<file path="config.mk">
export PLATFORM = ihp-sg13g2
export DESIGN_NAME = mbist_addr_gen
export DESIGN_NICKNAME = d
export VERILOG_FILES = /design/src/rtl/mbist_addr_gen.sv
export SDC_FILE = /design/constraint.sdc
export NUM_CORES = 1
export LEC_CHECK = 0
export BUFFER_PORTS_ARGS = -buffer_cell sg13g2_buf_2
export CAP_MARGIN = 20
export CORE_AREA = 18 18 81 84
export DETAILED_ROUTE_END_ITERATION = 6
export DIE_AREA = 0 0 99 102
export GPL_TIMING_DRIVEN = 0
export SLEW_MARGIN = 20
export SYNTH_ARGS = -nofsm -noshare
export SYNTH_HDL_FRONTEND = slang
export SYNTH_SLANG_ARGS = --single-unit
</file>
<file path="constraint.sdc">
create_clock -name clk -period 1.3 [get_ports clk]
set_input_delay 0 -clock clk [delete_from_list [all_inputs] [get_ports clk]]
set_output_delay 0 -clock clk [all_outputs]
set_load 0.02 [all_outputs]
</file>
<file path="src/rtl/mbist_addr_gen.sv">
// Memory BIST address generator: walks an address window up or down, one element at a time,
// with a scan chain through the address register.
module mbist_addr_gen #(
  parameter int                      BIST_ADDR_WD    = 9,
  parameter logic [BIST_ADDR_WD-1:0] BIST_ADDR_START = 9'h000,
  parameter logic [BIST_ADDR_WD-1:0] BIST_ADDR_END   = 9'h1F8
) (
  input  logic                    clk,
  input  logic                    rst_n,
  input  logic                    scan_shift,
  input  logic                    sdi,
  output logic                    sdo,
  input  logic                    run,
  input  logic                    last_op,
  input  logic                    op_updown,
  input  logic                    sti_start,
  input  logic                    re_init,
  output logic [BIST_ADDR_WD-1:0] bist_addr,
  output logic                    last_addr,
  output logic                    addr_busy,
  output logic                    addr_done
);

  localparam logic [0:0] IDLE   = 1'b0;
  localparam logic [0:0] ACTIVE = 1'b1;

  localparam logic [BIST_ADDR_WD-1:0] ADDR_ONE = BIST_ADDR_WD'(1);

  logic [0:0]              state_q, state_d;
  logic [BIST_ADDR_WD-1:0] addr_q, addr_d;
  logic                    done_q, done_d;
  logic [BIST_ADDR_WD-1:0] dirStart;
  logic                    step;

  // An out-of-range address also counts as terminal, so stepping can never wrap.
  assign dirStart  = op_updown ? BIST_ADDR_START : BIST_ADDR_END;
  assign last_addr = op_updown ? (addr_q >= BIST_ADDR_END) : (addr_q <= BIST_ADDR_START);
  assign step      = (state_q == ACTIVE) && run && last_op;

  always_comb begin
    state_d = state_q;
    addr_d  = addr_q;
    done_d  = 1'b0;
    if (scan_shift) begin
      addr_d = {sdi, addr_q[BIST_ADDR_WD-1:1]};
    end else if (sti_start || re_init) begin
      addr_d  = dirStart;
      state_d = ACTIVE;
    end else if (step) begin
      if (last_addr) begin
        addr_d  = dirStart;
        state_d = IDLE;
        done_d  = 1'b1;
      end else if (op_updown) begin
        addr_d = addr_q + ADDR_ONE;
      end else begin
        addr_d = addr_q - ADDR_ONE;
      end
    end
  end

  always_ff @(posedge clk or negedge rst_n) begin
    if (!rst_n) begin
      state_q <= IDLE;
      addr_q  <= BIST_ADDR_START;
      done_q  <= 1'b0;
    end else begin
      state_q <= state_d;
      addr_q  <= addr_d;
      done_q  <= done_d;
    end
  end

  assign bist_addr = addr_q;
  assign sdo       = addr_q[0];
  assign addr_busy = (state_q == ACTIVE);
  assign addr_done = done_q;

endmodule

</file>
Word-level counts from Yosys, hierarchy flattened
Index checks and enable logic that the tools add are counted.
W data, S select, Z words.
{ "classes": {"n_bitwise": 1, "muxes": 14, "add_sub_neg": 2, "reduce_logical": 7, "n_lt_le_gt_ge": 2} }
{ "op_table": {"columns": ["op", "n"], "rows": [
  ["$mux W9", 6],
  ["$add A9 B1 Y9 const B", 1],
  ["$ge A9 B9 Y1 const B", 1],
  ["$le A9 B1 Y1 const B", 1],
  ["$sub A9 B1 Y9 const B", 1],
  ["$mux W1", 8],
  ["$reduce_bool A2 Y1", 2],
  ["$reduce_and A3 Y1", 1],
  ["$reduce_bool A3 Y1", 1],
  ["$logic_and A1 B1 Y1", 2],
  ["$logic_or A1 B1 Y1", 1],
  ["$not A1 Y1", 1]
]} }
{ "word_totals": {"wordCells": 29, "in_bits": 9, "register_bits": 11, "out_inout_bits": 13} }

Logic depth before layout (Yosys ltp)
Gate-level depths: netlist of run 1.
{ "logic_depth": {"word_depth": 6, "mapped_depth": 7, "ltp_nobuf": 5} }

Worst setup path before layout of run 1
Ideal clock, no wire load.
{ "synth_timing": {"kind": "register -> register", "start": "register addr_q[0], in the netlist bist_addr[0]", "end": "register state_q, in the netlist addr_busy", "slack_ns": 0.208, "period_less_slack_ns": 1.092, "path_buffers": 1, "setup_time_ns": 0.126, "stages_incl_launch_ff": 7, "arrival_time_ns": 0.967, "path_cell_list": "dfrbpq_1 buf_16 or4_1 or4_1 and2_2 o21ai_1 o21ai_1"} }
{ "synth_between": {"elab_chain_len": 4, "word_cells_on_any_way": 5} }
{ "synth_lines": {"columns": ["item", "line_no", "source"], "rows": [
  ["start, declared", "30", "logic [BIST_ADDR_WD-1:0] addr_q, addr_d;"],
  ["start signal, assigned", "69", "addr_q <= addr_d;"],
  ["$le A9 B1 Y1 / $ge A9 B9 Y1 (equally long branches)", "37", "assign last_addr = op_updown ? (addr_q >= BIST_ADDR_END) : (addr_q <= BIST_ADDR_START);"],
  ["$mux W1 *", "37", null],
  ["$reduce_bool A2 Y1 (no line) *", null, null],
  ["$reduce_and A3 Y1 (no line) *", null, null],
  ["end signal, assigned", "68", "state_q <= state_d;"],
  ["end, declared", "29", "logic [0:0] state_q, state_d;"]
]} }
Every way passes the cells marked *; elsewhere a longest branch is shown, timed or not.
A chain may end at the register's enable or synchronous reset.

Worst setup path after layout of run 1
{ "layout_timing": {"start": "register addr_q[0], in the netlist bist_addr[0]", "end": "output last_addr"} }
{ "layout_between": {"elab_chain_len": 2, "word_cells_on_any_way": 3} }
{ "layout_lines": {"columns": ["item", "line_no", "source"], "rows": [
  ["$le A9 B1 Y1 / $ge A9 B9 Y1 (equally long branches)", "37", null],
  ["$mux W1 *", "37", null],
  ["end, declared", "19", "output logic last_addr,"]
]} }
Marks and branches as above.

==> results of run 1 <==
## cells in the mapped netlist (2+ instances only)
cell type / instances / area share [%]
a21oi_1: 6 / 3.4
a22oi_1: 9 / 6.1
and2_1: 5 / 2.8
and3_1: 3 / 2.4
buf_1: 3 / 1.4
dfrbpq_1: 11 / 34
inv_1: 6 / 2.0
nand2_1: 8 / 3.6
nand2b_1: 4 / 2.3
nand3_1: 6 / 3.4
nand3b_1: 2 / 1.6
nand4_1: 3 / 2.0
nor2_1: 7 / 3.2
nor3_1: 4 / 2.3
nor4_1: 3 / 2.0
o21ai_1: 13 / 7.4
or2_1: 2 / 1.1
or4_1: 4 / 3.6
xnor2_1: 2 / 1.8
## cell families (layout without fill, tap and decap cells)
| group | after synthesis | after routing | share of synthesized area (%) |
|---|---|---|---|
| buf+inv | 13 | 48 | 9.16 |
| simple gates | 56 | 56 | 34.8 |
| flops | 11 | 11 | 33.6 |
| mux | 1 | 1 | 1.13 |
| compound gates | 31 | 31 | 19.4 |
| xor+xnor | 2 | 2 | 1.81 |
## flip-flops by register name (all words and copies together), names as in the netlist
name / cells
addr_busy: 1
addr_done: 1
bist_addr: 9
## what timing repair did
item | 4_1_cts | 5_1_grt
resized for setup | 1 | 2
setup endpoints to repair | 1 | 4
setup buffers | 0 | 0
endpoints found under the hold margin | 1 | 0
pin swaps | 0 | 0
hold buffers | 1 | 0
## power groups by stage
stage	sequential (mW)	combinational (mW)	clock, mW
4_1_cts	0.507	0.228	0.141
3_5_place_dp	0.516	0.225	0
3_3_place_gp	0.528	0.198	0
6_report	0.507	0.229	0.135
2_1_floorplan	0.540	0.118	0
5_1_grt	0.510	0.254	0.155
## metal layers
layer | wire length (um) | share of wire (%)
Metal2 | 1820 | 52
Metal5 | 0 | 0
Metal4 | 93 | 2.7
Metal3 | 1560 | 45
## critical path, delay by kind of cell, from the launching register on
kind | cells | cell delay [ns]
and+or+nand+nor | 3 | 0.52
buffers and inverters | 4 | 0.33
DFF | 1 | 0.22
## cell type report
type | count | area share [%]
Clock inverter | 1 | 0.284
Clock buffer | 3 | 1.42
Multi-Input combinational cell | 90 | 48.0
Timing Repair Buffer | 31 | 14.4
Inverter | 6 | 1.71
Buffer | 7 | 5.97
Sequential cell | 11 | 28.2
## worst max path at each step
stage	start	to	slack [ns]	cells after the start
final	bist_addr[0]$_DFFE_PN0P_	last_addr	0.06	7
after global routing	bist_addr[0]$_DFFE_PN0P_	last_addr	-0.02	7
after CTS	bist_addr[0]$_DFFE_PN0P_	last_addr	0.01	7
after detailed placement	bist_addr[0]$_DFFE_PN0P_	addr_busy$_DFFE_PN0P_	0.06	7
after global placement	bist_addr[0]$_DFFE_PN0P_	addr_busy$_DFFE_PN0P_	0.21	6
after floorplan	bist_addr[0]$_DFFE_PN0P_	addr_busy$_DFFE_PN0P_	0.21	6
## per-stage QoR
step	std cells	setup TNS [ns]
3_5_place_dp	144	0
3_3_place_gp	135	0
6_report	149	0
4_1_cts	149	0
2_1_floorplan	114	0
5_1_grt	149	-0.0174
==> flow_metrics.env, run 1 <==
export IMPL_core_rowCount=17
export IMPL_period_share_pct=95.7
export IMPL_path_clk_slew_ns=0.08
export IMPL_worst_path_max_fanout=8
export IMPL_start_util_pct=40.0
export IMPL_power_switching_mw=0.238
export IMPL_cts_inserted_buffers=3
export IMPL_max_freq_ghz=0.804
export IMPL_fanout_violations=0
export IMPL_synth_seq_area_share_pct=33.6
export IMPL_gp_congestion=0.454
export IMPL_total_power_mw=0.871
export IMPL_io_pins=22
export IMPL_cts_tree="built"
export IMPL_holdWs_ns=0.0130
export IMPL_power_leakage_nw=139
export IMPL_drive_gt1_share_pct=23.5
export IMPL_grt_usage_pct=4.96
export IMPL_cp_end_kind="output pin"
export IMPL_busiest_layer="Metal2"
export IMPL_ys_ff_latch=11
export IMPL_grt_pass1_vias=939
export IMPL_h_tree_depth=1
export IMPL_grt_pass1_wl_mm=5.55
export IMPL_first_pass_iters=4
export IMPL_synthFlopType="dfrbpq_1"
export IMPL_metal4_usage_pct=0
export IMPL_core_area_um2=4010
export IMPL_drc=0
export IMPL_antenna_cells=0
export IMPL_antenna_found_initial=0
export IMPL_setup_viol=0
export IMPL_p_comb_share_pct=26.2
export IMPL_syn_area_um2=1600
export IMPL_cp_data_required_time_ns=1.30
export IMPL_p_int_mw=0.632
export IMPL_nNetsFinal=159
export IMPL_drv_slew=0
export IMPL_worst_slack_ns=0.0565
export IMPL_ys_warn_count=1
export IMPL_power_switching_share_pct=27.4
export IMPL_startpoint_type="register"
export IMPL_drt_antenna_violating_nets=0
export IMPL_use_metal2_pct=12.7
export IMPL_period_needed_ns=1.24
export IMPL_vias_per_cell=6.52
export IMPL_synth_distinct_cells=32
export IMPL_placed_area_um2=1860
export IMPL_hold_viol_final=0
export IMPL_regToRegEndpoint="bist_addr[7]$_DFFE_PN0P_"
export IMPL_reg2reg_depth=6
export IMPL_cp_arrival_ns=1.24
export IMPL_rrSetupSlack_ns=0.10
export IMPL_rsz0062_at_grt="true"
export IMPL_syn_instance_count=114
export IMPL_grt_use_metal3_pct=7.62
export IMPL_cts_root_buf="buf_2"
export IMPL_skew_ns=0.00897
export IMPL_layout_common_cells="buf_2, o21ai_1, buf_1, dfrbpq_1, a22oi_1"
export IMPL_max_cap_violations=0
export IMPL_routed_wl_mm=3.47
export IMPL_postLayoutCoreUtil_pct=47.7
export IMPL_drt_iter0_drc=67
export IMPL_path_cells="buf_16, buf_2, or4_1, or4_1, and2_2, inv_1, buf_2"
export IMPL_vdd_drop_max_mv=2.84
export IMPL_fillers=257
export IMPL_wl_per_cell_um=23.3
export IMPL_seqPwrFrac_pct=58.2
export IMPL_pre_cts_slack_ns=0.0597
export IMPL_vias=971
export IMPL_outcome="complete, no violations"
export IMPL_worst_slew_pin_slew_ns=0.350
export IMPL_regArea_um2=541
export IMPL_synth_avg_cell_area_um2=14.1
export IMPL_multi_input_area_um2=918
export IMPL_slowest_stage="dfrbpq_2"
export IMPL_final_common_cell="buf_2"
export IMPL_area_growth_pct=19.3
export IMPL_die_area_um2=10100
export IMPL_slew_headroom_pct=86.0
export IMPL_r2r_start="bist_addr[4]$_DFFE_PN0P_"
export IMPL_port_buffers=21
export IMPL_critPathMaxStageDelay_ns=0.22
export IMPL_chipWidth_um=99
export IMPL_hpwl_mm=2.70
export IMPL_clock_sinks=11
export IMPL_tap_cells=0
export IMPL_fin_area_um2=1910
export IMPL_p_per_area_nw_per_um2=455
export IMPL_clk_path_buf_depth=2
export IMPL_grt_ovfl_total=0
export IMPL_clkPwrFrac_pct=15.5
export IMPL_synth_nets=123
export IMPL_clkLatencyLatePin_ns=0.18
export IMPL_grt_max_degree=9
export IMPL_fp_dieH_um=102
export IMPL_hold_class="input port to asynchronous set/reset pin"
export IMPL_path_class="register to output pin"
No activity file was read; power rests on OpenSTA's default activity.
==> run 2: changes to the inputs <==
--- a/config.mk
+++ b/config.mk
@@ -5,7 +5,7 @@
 export SDC_FILE = /design/constraint.sdc
 export NUM_CORES = 1
 export LEC_CHECK = 0
-export BUFFER_PORTS_ARGS = -buffer_cell sg13g2_buf_2
+export BUFFER_PORTS_ARGS = -buffer_cell sg13g2_buf_4
 export CAP_MARGIN = 20
 export CORE_AREA = 18 18 81 84
 export DETAILED_ROUTE_END_ITERATION = 6
==> flow_metrics.env, run 2 (synthesis gave the netlist of run 1 again) <==
export IMPL_outcome="complete, no violations"
export IMPL_start_util_pct=40.0
export IMPL_fillers=250
export IMPL_grt_max_degree=9
export IMPL_total_power_mw=0.889
export IMPL_period_needed_ns=1.22
export IMPL_gp_congestion=0.455
export IMPL_worst_path_max_fanout=8
export IMPL_rrSetupSlack_ns=0.08
export IMPL_busiest_layer="Metal2"
export IMPL_critPathMaxStageDelay_ns=0.26
export IMPL_slowest_stage="and4_2"
export IMPL_worst_slew_pin_slew_ns=0.354
export IMPL_hold_class="input port to register"
export IMPL_drc=0
export IMPL_holdWs_ns=0.0107
export IMPL_drt_antenna_violating_nets=0
export IMPL_nNetsFinal=160
export IMPL_grt_pass1_vias=962
export IMPL_io_pins=22
export IMPL_max_cap_violations=0
export IMPL_power_leakage_nw=133
export IMPL_grt_ovfl_total=0
export IMPL_path_clk_slew_ns=0.08
export IMPL_largest_register_ffs=9
export IMPL_core_rowCount=17
export IMPL_cts_root_buf="buf_2"
export IMPL_first_pass_iters=4
export IMPL_fanout_violations=0
export IMPL_path_cells="buf_1, and4_2, and2_1, a21oi_1, or4_1, nand3_1"
export IMPL_cp_buffers_inverters=1
export IMPL_hpwl_mm=2.76
export IMPL_setup_viol=0
export IMPL_startpoint_type="register"
export IMPL_chipWidth_um=99
export IMPL_clkLatencyLatePin_ns=0.17
export IMPL_wl_per_cell_um=23.3
export IMPL_routed_wl_mm=3.50
export IMPL_max_freq_ghz=0.819
export IMPL_vias_per_cell=6.26
export IMPL_vias=939
export IMPL_antenna_cells=0
export IMPL_fin_area_um2=2040
export IMPL_hold_end="addr_done$_DFF_PN0_"
export IMPL_use_metal2_pct=13.2
export IMPL_clock_sinks=11
export IMPL_path_class="register to register"
export IMPL_cts_inserted_buffers=3
export IMPL_drv_slew=0
export IMPL_cp_data_required_time_ns=1.34
export IMPL_cp_top_family="simple AND/OR/NAND/NOR gates"
export IMPL_drt_iter0_drc=111
export IMPL_tap_cells=0
export IMPL_h_tree_depth=1
export IMPL_holdPathStages=3
export IMPL_cts_tree="built"
export IMPL_period_share_pct=93.9
export IMPL_die_area_um2=10100
export IMPL_layout_common_cells="buf_4, o21ai_1, buf_1, dfrbpq_1, a22oi_1"
export IMPL_layoutNonFillerInstCount=150
export IMPL_grt_pass1_wl_mm=5.68
export IMPL_final_common_cell="buf_4"
export IMPL_rsz0062_at_grt="false"
export IMPL_metal4_usage_pct=0
export IMPL_area_growth_pct=27.4
export IMPL_reg2reg_depth=6
export IMPL_vdd_drop_max_mv=3.04
export IMPL_cp_arrival_ns=1.27
export IMPL_clk_path_buf_depth=2
export IMPL_setup_tns_ns=0
export IMPL_regToRegEndpoint="bist_addr[7]$_DFFE_PN0P_"
export IMPL_port_buffers=21
export IMPL_slew_headroom_pct=85.9
export IMPL_antenna_found_initial=0
export IMPL_core_area_um2=4010
export IMPL_skew_ns=0.0106
export IMPL_hold_viol_final=0
export IMPL_place_inst=144
export IMPL_cp_end_kind="register"
export IMPL_r2r_start="bist_addr[3]$_DFFE_PN0P_"
export IMPL_grt_use_metal3_pct=7.66
export IMPL_fp_dieH_um=102
export IMPL_grt_usage_pct=5.07
export IMPL_placed_area_um2=1970
export IMPL_p_per_area_nw_per_um2=435
export IMPL_drive_gt1_share_pct=24.0
export IMPL_worstHoldStart="last_op"
[run 2: repair_timing]
action,4_1_cts,5_1_grt
gates resized for setup,1,4
hold endpoints to repair,0,1
setup buffers,0,1
setup endpoints to repair,1,5
pin swaps,0,1
hold buffers,0,1
[run 2: tightest hold or removal path, cell delays in order]
cell	delay [ns]
buf_4	0.06
nand4_1	0.05
nor2_1	0.03
[run 2: routing by layer]
metal | vias to the layer above | wire [um]
Metal2 | 422 | 1940
Metal3 | 18 | 1500
Metal5 | - | 0
Metal1 | 499 | -
Metal4 | 0 | 50
[run 2: stage by stage]
step | util, % | setup slack (ns)
global placement | 47.6 | 0.199
finish | 51.0 | 0.0793
CTS | 50.1 | 0.0116
global route | 51.0 | 0.0116
detailed placement | 49.2 | 0.0280
floorplan | - | 0.208
[run 2: area by class of cell]
type / instances / area [um^2] / share of cell area [%]
buffer: 7 / 114 / 5.60
clock buffer: 3 / 27.2 / 1.33
clock inverter: 1 / 5.44 / 0.266
inverter: 6 / 32.7 / 1.60
multi-input combinational: 90 / 918 / 44.9
sequential: 11 / 541 / 26.5
timing repair buffer: 32 / 405 / 19.8
[run 2: worst max path at each step]
stage | end | depth (start not counted) | from | slack, ns
finish | bist_addr[7]$_DFFE_PN0P_ | 6 | bist_addr[3]$_DFFE_PN0P_ | 0.08
global route | last_addr | 7 | bist_addr[0]$_DFFE_PN0P_ | 0.01
CTS | last_addr | 7 | bist_addr[0]$_DFFE_PN0P_ | 0.01
detailed placement | addr_busy$_DFFE_PN0P_ | 7 | bist_addr[0]$_DFFE_PN0P_ | 0.03
global placement | addr_busy$_DFFE_PN0P_ | 6 | bist_addr[0]$_DFFE_PN0P_ | 0.20
floorplan | addr_busy$_DFFE_PN0P_ | 6 | bist_addr[0]$_DFFE_PN0P_ | 0.21
[run 2: power breakdown]
group | switching, mW | internal (mW) | total (mW)
combinational | 0.131 | 0.124 | 0.254
sequential | 0.0253 | 0.485 | 0.510
clock | 0.0761 | 0.0486 | 0.125
==> run 3: changes to the inputs <==
--- a/config.mk
+++ b/config.mk
@@ -5,12 +5,14 @@
 export SDC_FILE = /design/constraint.sdc
 export NUM_CORES = 1
 export LEC_CHECK = 0
+export ABC_AREA = 1
 export BUFFER_PORTS_ARGS = -buffer_cell sg13g2_buf_4
 export CAP_MARGIN = 20
-export CORE_AREA = 18 18 81 84
+export CORE_AREA = 24 24 87 90
 export DETAILED_ROUTE_END_ITERATION = 6
-export DIE_AREA = 0 0 99 102
+export DIE_AREA = 0 0 111 114
 export GPL_TIMING_DRIVEN = 0
+export RECOVER_POWER = 25
 export SLEW_MARGIN = 20
 export SYNTH_ARGS = -nofsm -noshare
 export SYNTH_HDL_FRONTEND = slang
==> flow_metrics.env, run 3 <==
export IMPL_cp_end_kind="register"
export IMPL_synth_top_area_share_pct=32.9
export IMPL_vias=968
export IMPL_syn_area_um2=1640
export IMPL_worst_slew_pin_slew_ns=0.239
export IMPL_route_metal3_wl_mm=1.53
export IMPL_placed_area_um2=1970
export IMPL_synth_top_cell_by_area="dfrbpq_1"
export IMPL_die_area_um2=12700
export IMPL_synthFlopType="dfrbpq_1"
export IMPL_cp_arrival_ns=1.25
export IMPL_nNetsFinal=178
export IMPL_syn_instance_count=130
export IMPL_drv_slew=0
export IMPL_wl_per_cell_um=21.7
export IMPL_slew_headroom_pct=90.5
export IMPL_path_class="register to register"
export IMPL_period_needed_ns=1.20
export IMPL_outcome="complete, no violations"
export IMPL_fin_area_um2=2080
export IMPL_core_area_um2=3800
export IMPL_synth_most_common_cell="nand2_1"
export IMPL_grt_ovfl_total=0
export IMPL_wl_metal4_um=104
export IMPL_ys_warn_count=1
export IMPL_cts_tree="built"
export IMPL_period_share_pct=92.4
export IMPL_drive_gt1_share_pct=23.8
export IMPL_antenna_cells=0
export IMPL_fanout_violations=0
export IMPL_io_pins=22
export IMPL_grt_pass1_vias=932
export IMPL_pre_cts_slack_ns=-0.0167
export IMPL_metal2_length_mm=2.01
export IMPL_synth_area_leaders="dfrbpq_1, nand2_1, o21ai_1"
export IMPL_path_clk_slew_ns=0.08
export IMPL_skew_ns=0.0172
export IMPL_worst_path_max_fanout=7
export IMPL_postLayoutCoreUtil_pct=54.6
export IMPL_max_cap_violations=0
export IMPL_h_tree_depth=1
export IMPL_hpwl_mm=2.92
export IMPL_p_per_area_nw_per_um2=475
export IMPL_core_rowCount=16
export IMPL_port_buffers=21
export IMPL_start_util_pct=43.1
export IMPL_drt_iter0_drc=50
export IMPL_chipWidth_um=111
export IMPL_worst_slack_ns=0.0992
export IMPL_max_freq_ghz=0.833
export IMPL_cp_data_required_time_ns=1.35
export IMPL_grt_pass1_wl_mm=5.86
export IMPL_gp_congestion=0.498
export IMPL_synth_top_cells_by_count="nand2_1, o21ai_1, inv_1"
export IMPL_fp_dieH_um=114
export IMPL_vdd_drop_max_mv=8.07
export IMPL_hold_viol_final=0
export IMPL_setup_viol=0
export IMPL_grt_max_degree=9
export IMPL_drc=0
export IMPL_synth_distinct_cells=23
export IMPL_grt_usage_pct=4.14
export IMPL_tap_cells=0
export IMPL_synth_nets=139
export IMPL_synth_seq_area_share_pct=32.9
export IMPL_clk_path_buf_depth=2
export IMPL_startpoint_type="register"
export IMPL_final_common_cell="nand2_1"
export IMPL_layout_common_cells="nand2_1, buf_4, o21ai_1, buf_1, inv_1"
export IMPL_drt_antenna_violating_nets=0
export IMPL_synth_avg_cell_area_um2=12.6
export IMPL_area_growth_pct=26.7
export IMPL_fillers=230
export IMPL_ys_ff_latch=11
export IMPL_clock_sinks=11
export IMPL_power_leakage_nw=119
export IMPL_antenna_found_initial=0
export IMPL_routed_wl_mm=3.64
export IMPL_holdWs_ns=0.0104
export IMPL_vias_per_cell=5.76
export IMPL_cts_root_buf="buf_2"
export IMPL_hold_class="input port to register"
export IMPL_highest_layer="Metal4"
export IMPL_cts_inserted_buffers=3
export IMPL_clkLatencyLatePin_ns=0.18
export IMPL_largest_register_ffs=9
export IMPL_first_pass_iters=4
## run 3: changes by cell type after synthesis, sizes merged, moves of 3 or more
| cell | change |
|---|---|
| or4 | -4 |
| and3 | -3 |
| nor4 | -3 |
| a22oi | -6 |
| nand3 | +5 |
| o21ai | +4 |
| xnor2 | +5 |
| inv | +10 |
| and2 | -5 |
| nand2 | +19 |
| buf | -4 |
## run 3: layer usage
layer   up-vias  global-route usage, %
Metal5        -                      0
Metal4        0                      0
Metal3       27                   6.45
Metal2      422                   10.7
Metal1      519                      -
## run 3: stage by stage
| stage | power [mW] | instances | setup TNS [ns] |
|---|---|---|---|
| 2_1_floorplan | 0.724 | 130 | 0 |
| 3_3_place_gp | 0.833 | 151 | 0 |
| 3_5_place_dp | 0.841 | 155 | -0.0268 |
| 4_1_cts | 0.964 | 159 | 0 |
| 5_1_grt | 1.04 | 168 | -0.0215 |
| 6_report | 0.986 | 168 | 0 |
## run 3: cell families after synthesis
logic type | count (synthesis) | share of synthesized area, %
buffers and inverters | 19 | 9.19
flip-flops | 11 | 32.9
XOR/XNOR | 8 | 7.09
AO/OA/AOI/OAI | 28 | 16.5
AND/OR/NAND/NOR | 64 | 34.3
## run 3: worst max-delay path: stages, from the launching register on
cell      delay, ns
dfrbpq_1       0.29
xnor2_1        0.16
and2_1         0.14
nand3_1        0.09
nand3_1        0.07
xnor2_1        0.07
o21ai_1        0.11
nand3_1        0.09
o21ai_1        0.05
## run 3: area by class of cell
cell class              count  area (um^2)  share of cell area [%]
repair buffers             34          386                    18.6
clock buffers               3         27.2                    1.31
multi-input cells         100          958                    46.2
plain buffers               3         59.9                    2.88
inverters                  16         90.7                    4.37
clock inverters             1         5.44                   0.262
flip-flops and latches     11          548                    26.4
## run 3: path summary, 6_finish.rpt
path                                               start                  endpoint  slack, ns  cells after the start
worst min register to register     addr_busy$_DFFE_PN0P_     addr_busy$_DFFE_PN0P_       0.32                      2
max in group asynchronous                          rst_n       addr_done$_DFF_PN0_       0.54                      3
worst min-delay path                             last_op       addr_done$_DFF_PN0_       0.01                      3
min in group asynchronous                          rst_n  bist_addr[4]$_DFFE_PN0P_       0.43                      2
worst max-delay path            bist_addr[4]$_DFFE_PN0P_  bist_addr[6]$_DFFE_PN0P_        0.1                      8
worst max register to register  bist_addr[4]$_DFFE_PN0P_  bist_addr[6]$_DFFE_PN0P_        0.1                      8
## run 3: power by group
group,total (mW),switching (mW),internal (mW)
sequential,0.538,0.0391,0.498
clock,0.126,0.0769,0.0486
combinational,0.323,0.172,0.151
## run 3: repair_timing
item | CTS | global route
hold endpoints to repair | 0 | 1
setup buffers | 0 | 8
setup endpoints to repair | 0 | 4
hold buffers | 0 | 1
resized for setup | 0 | 7
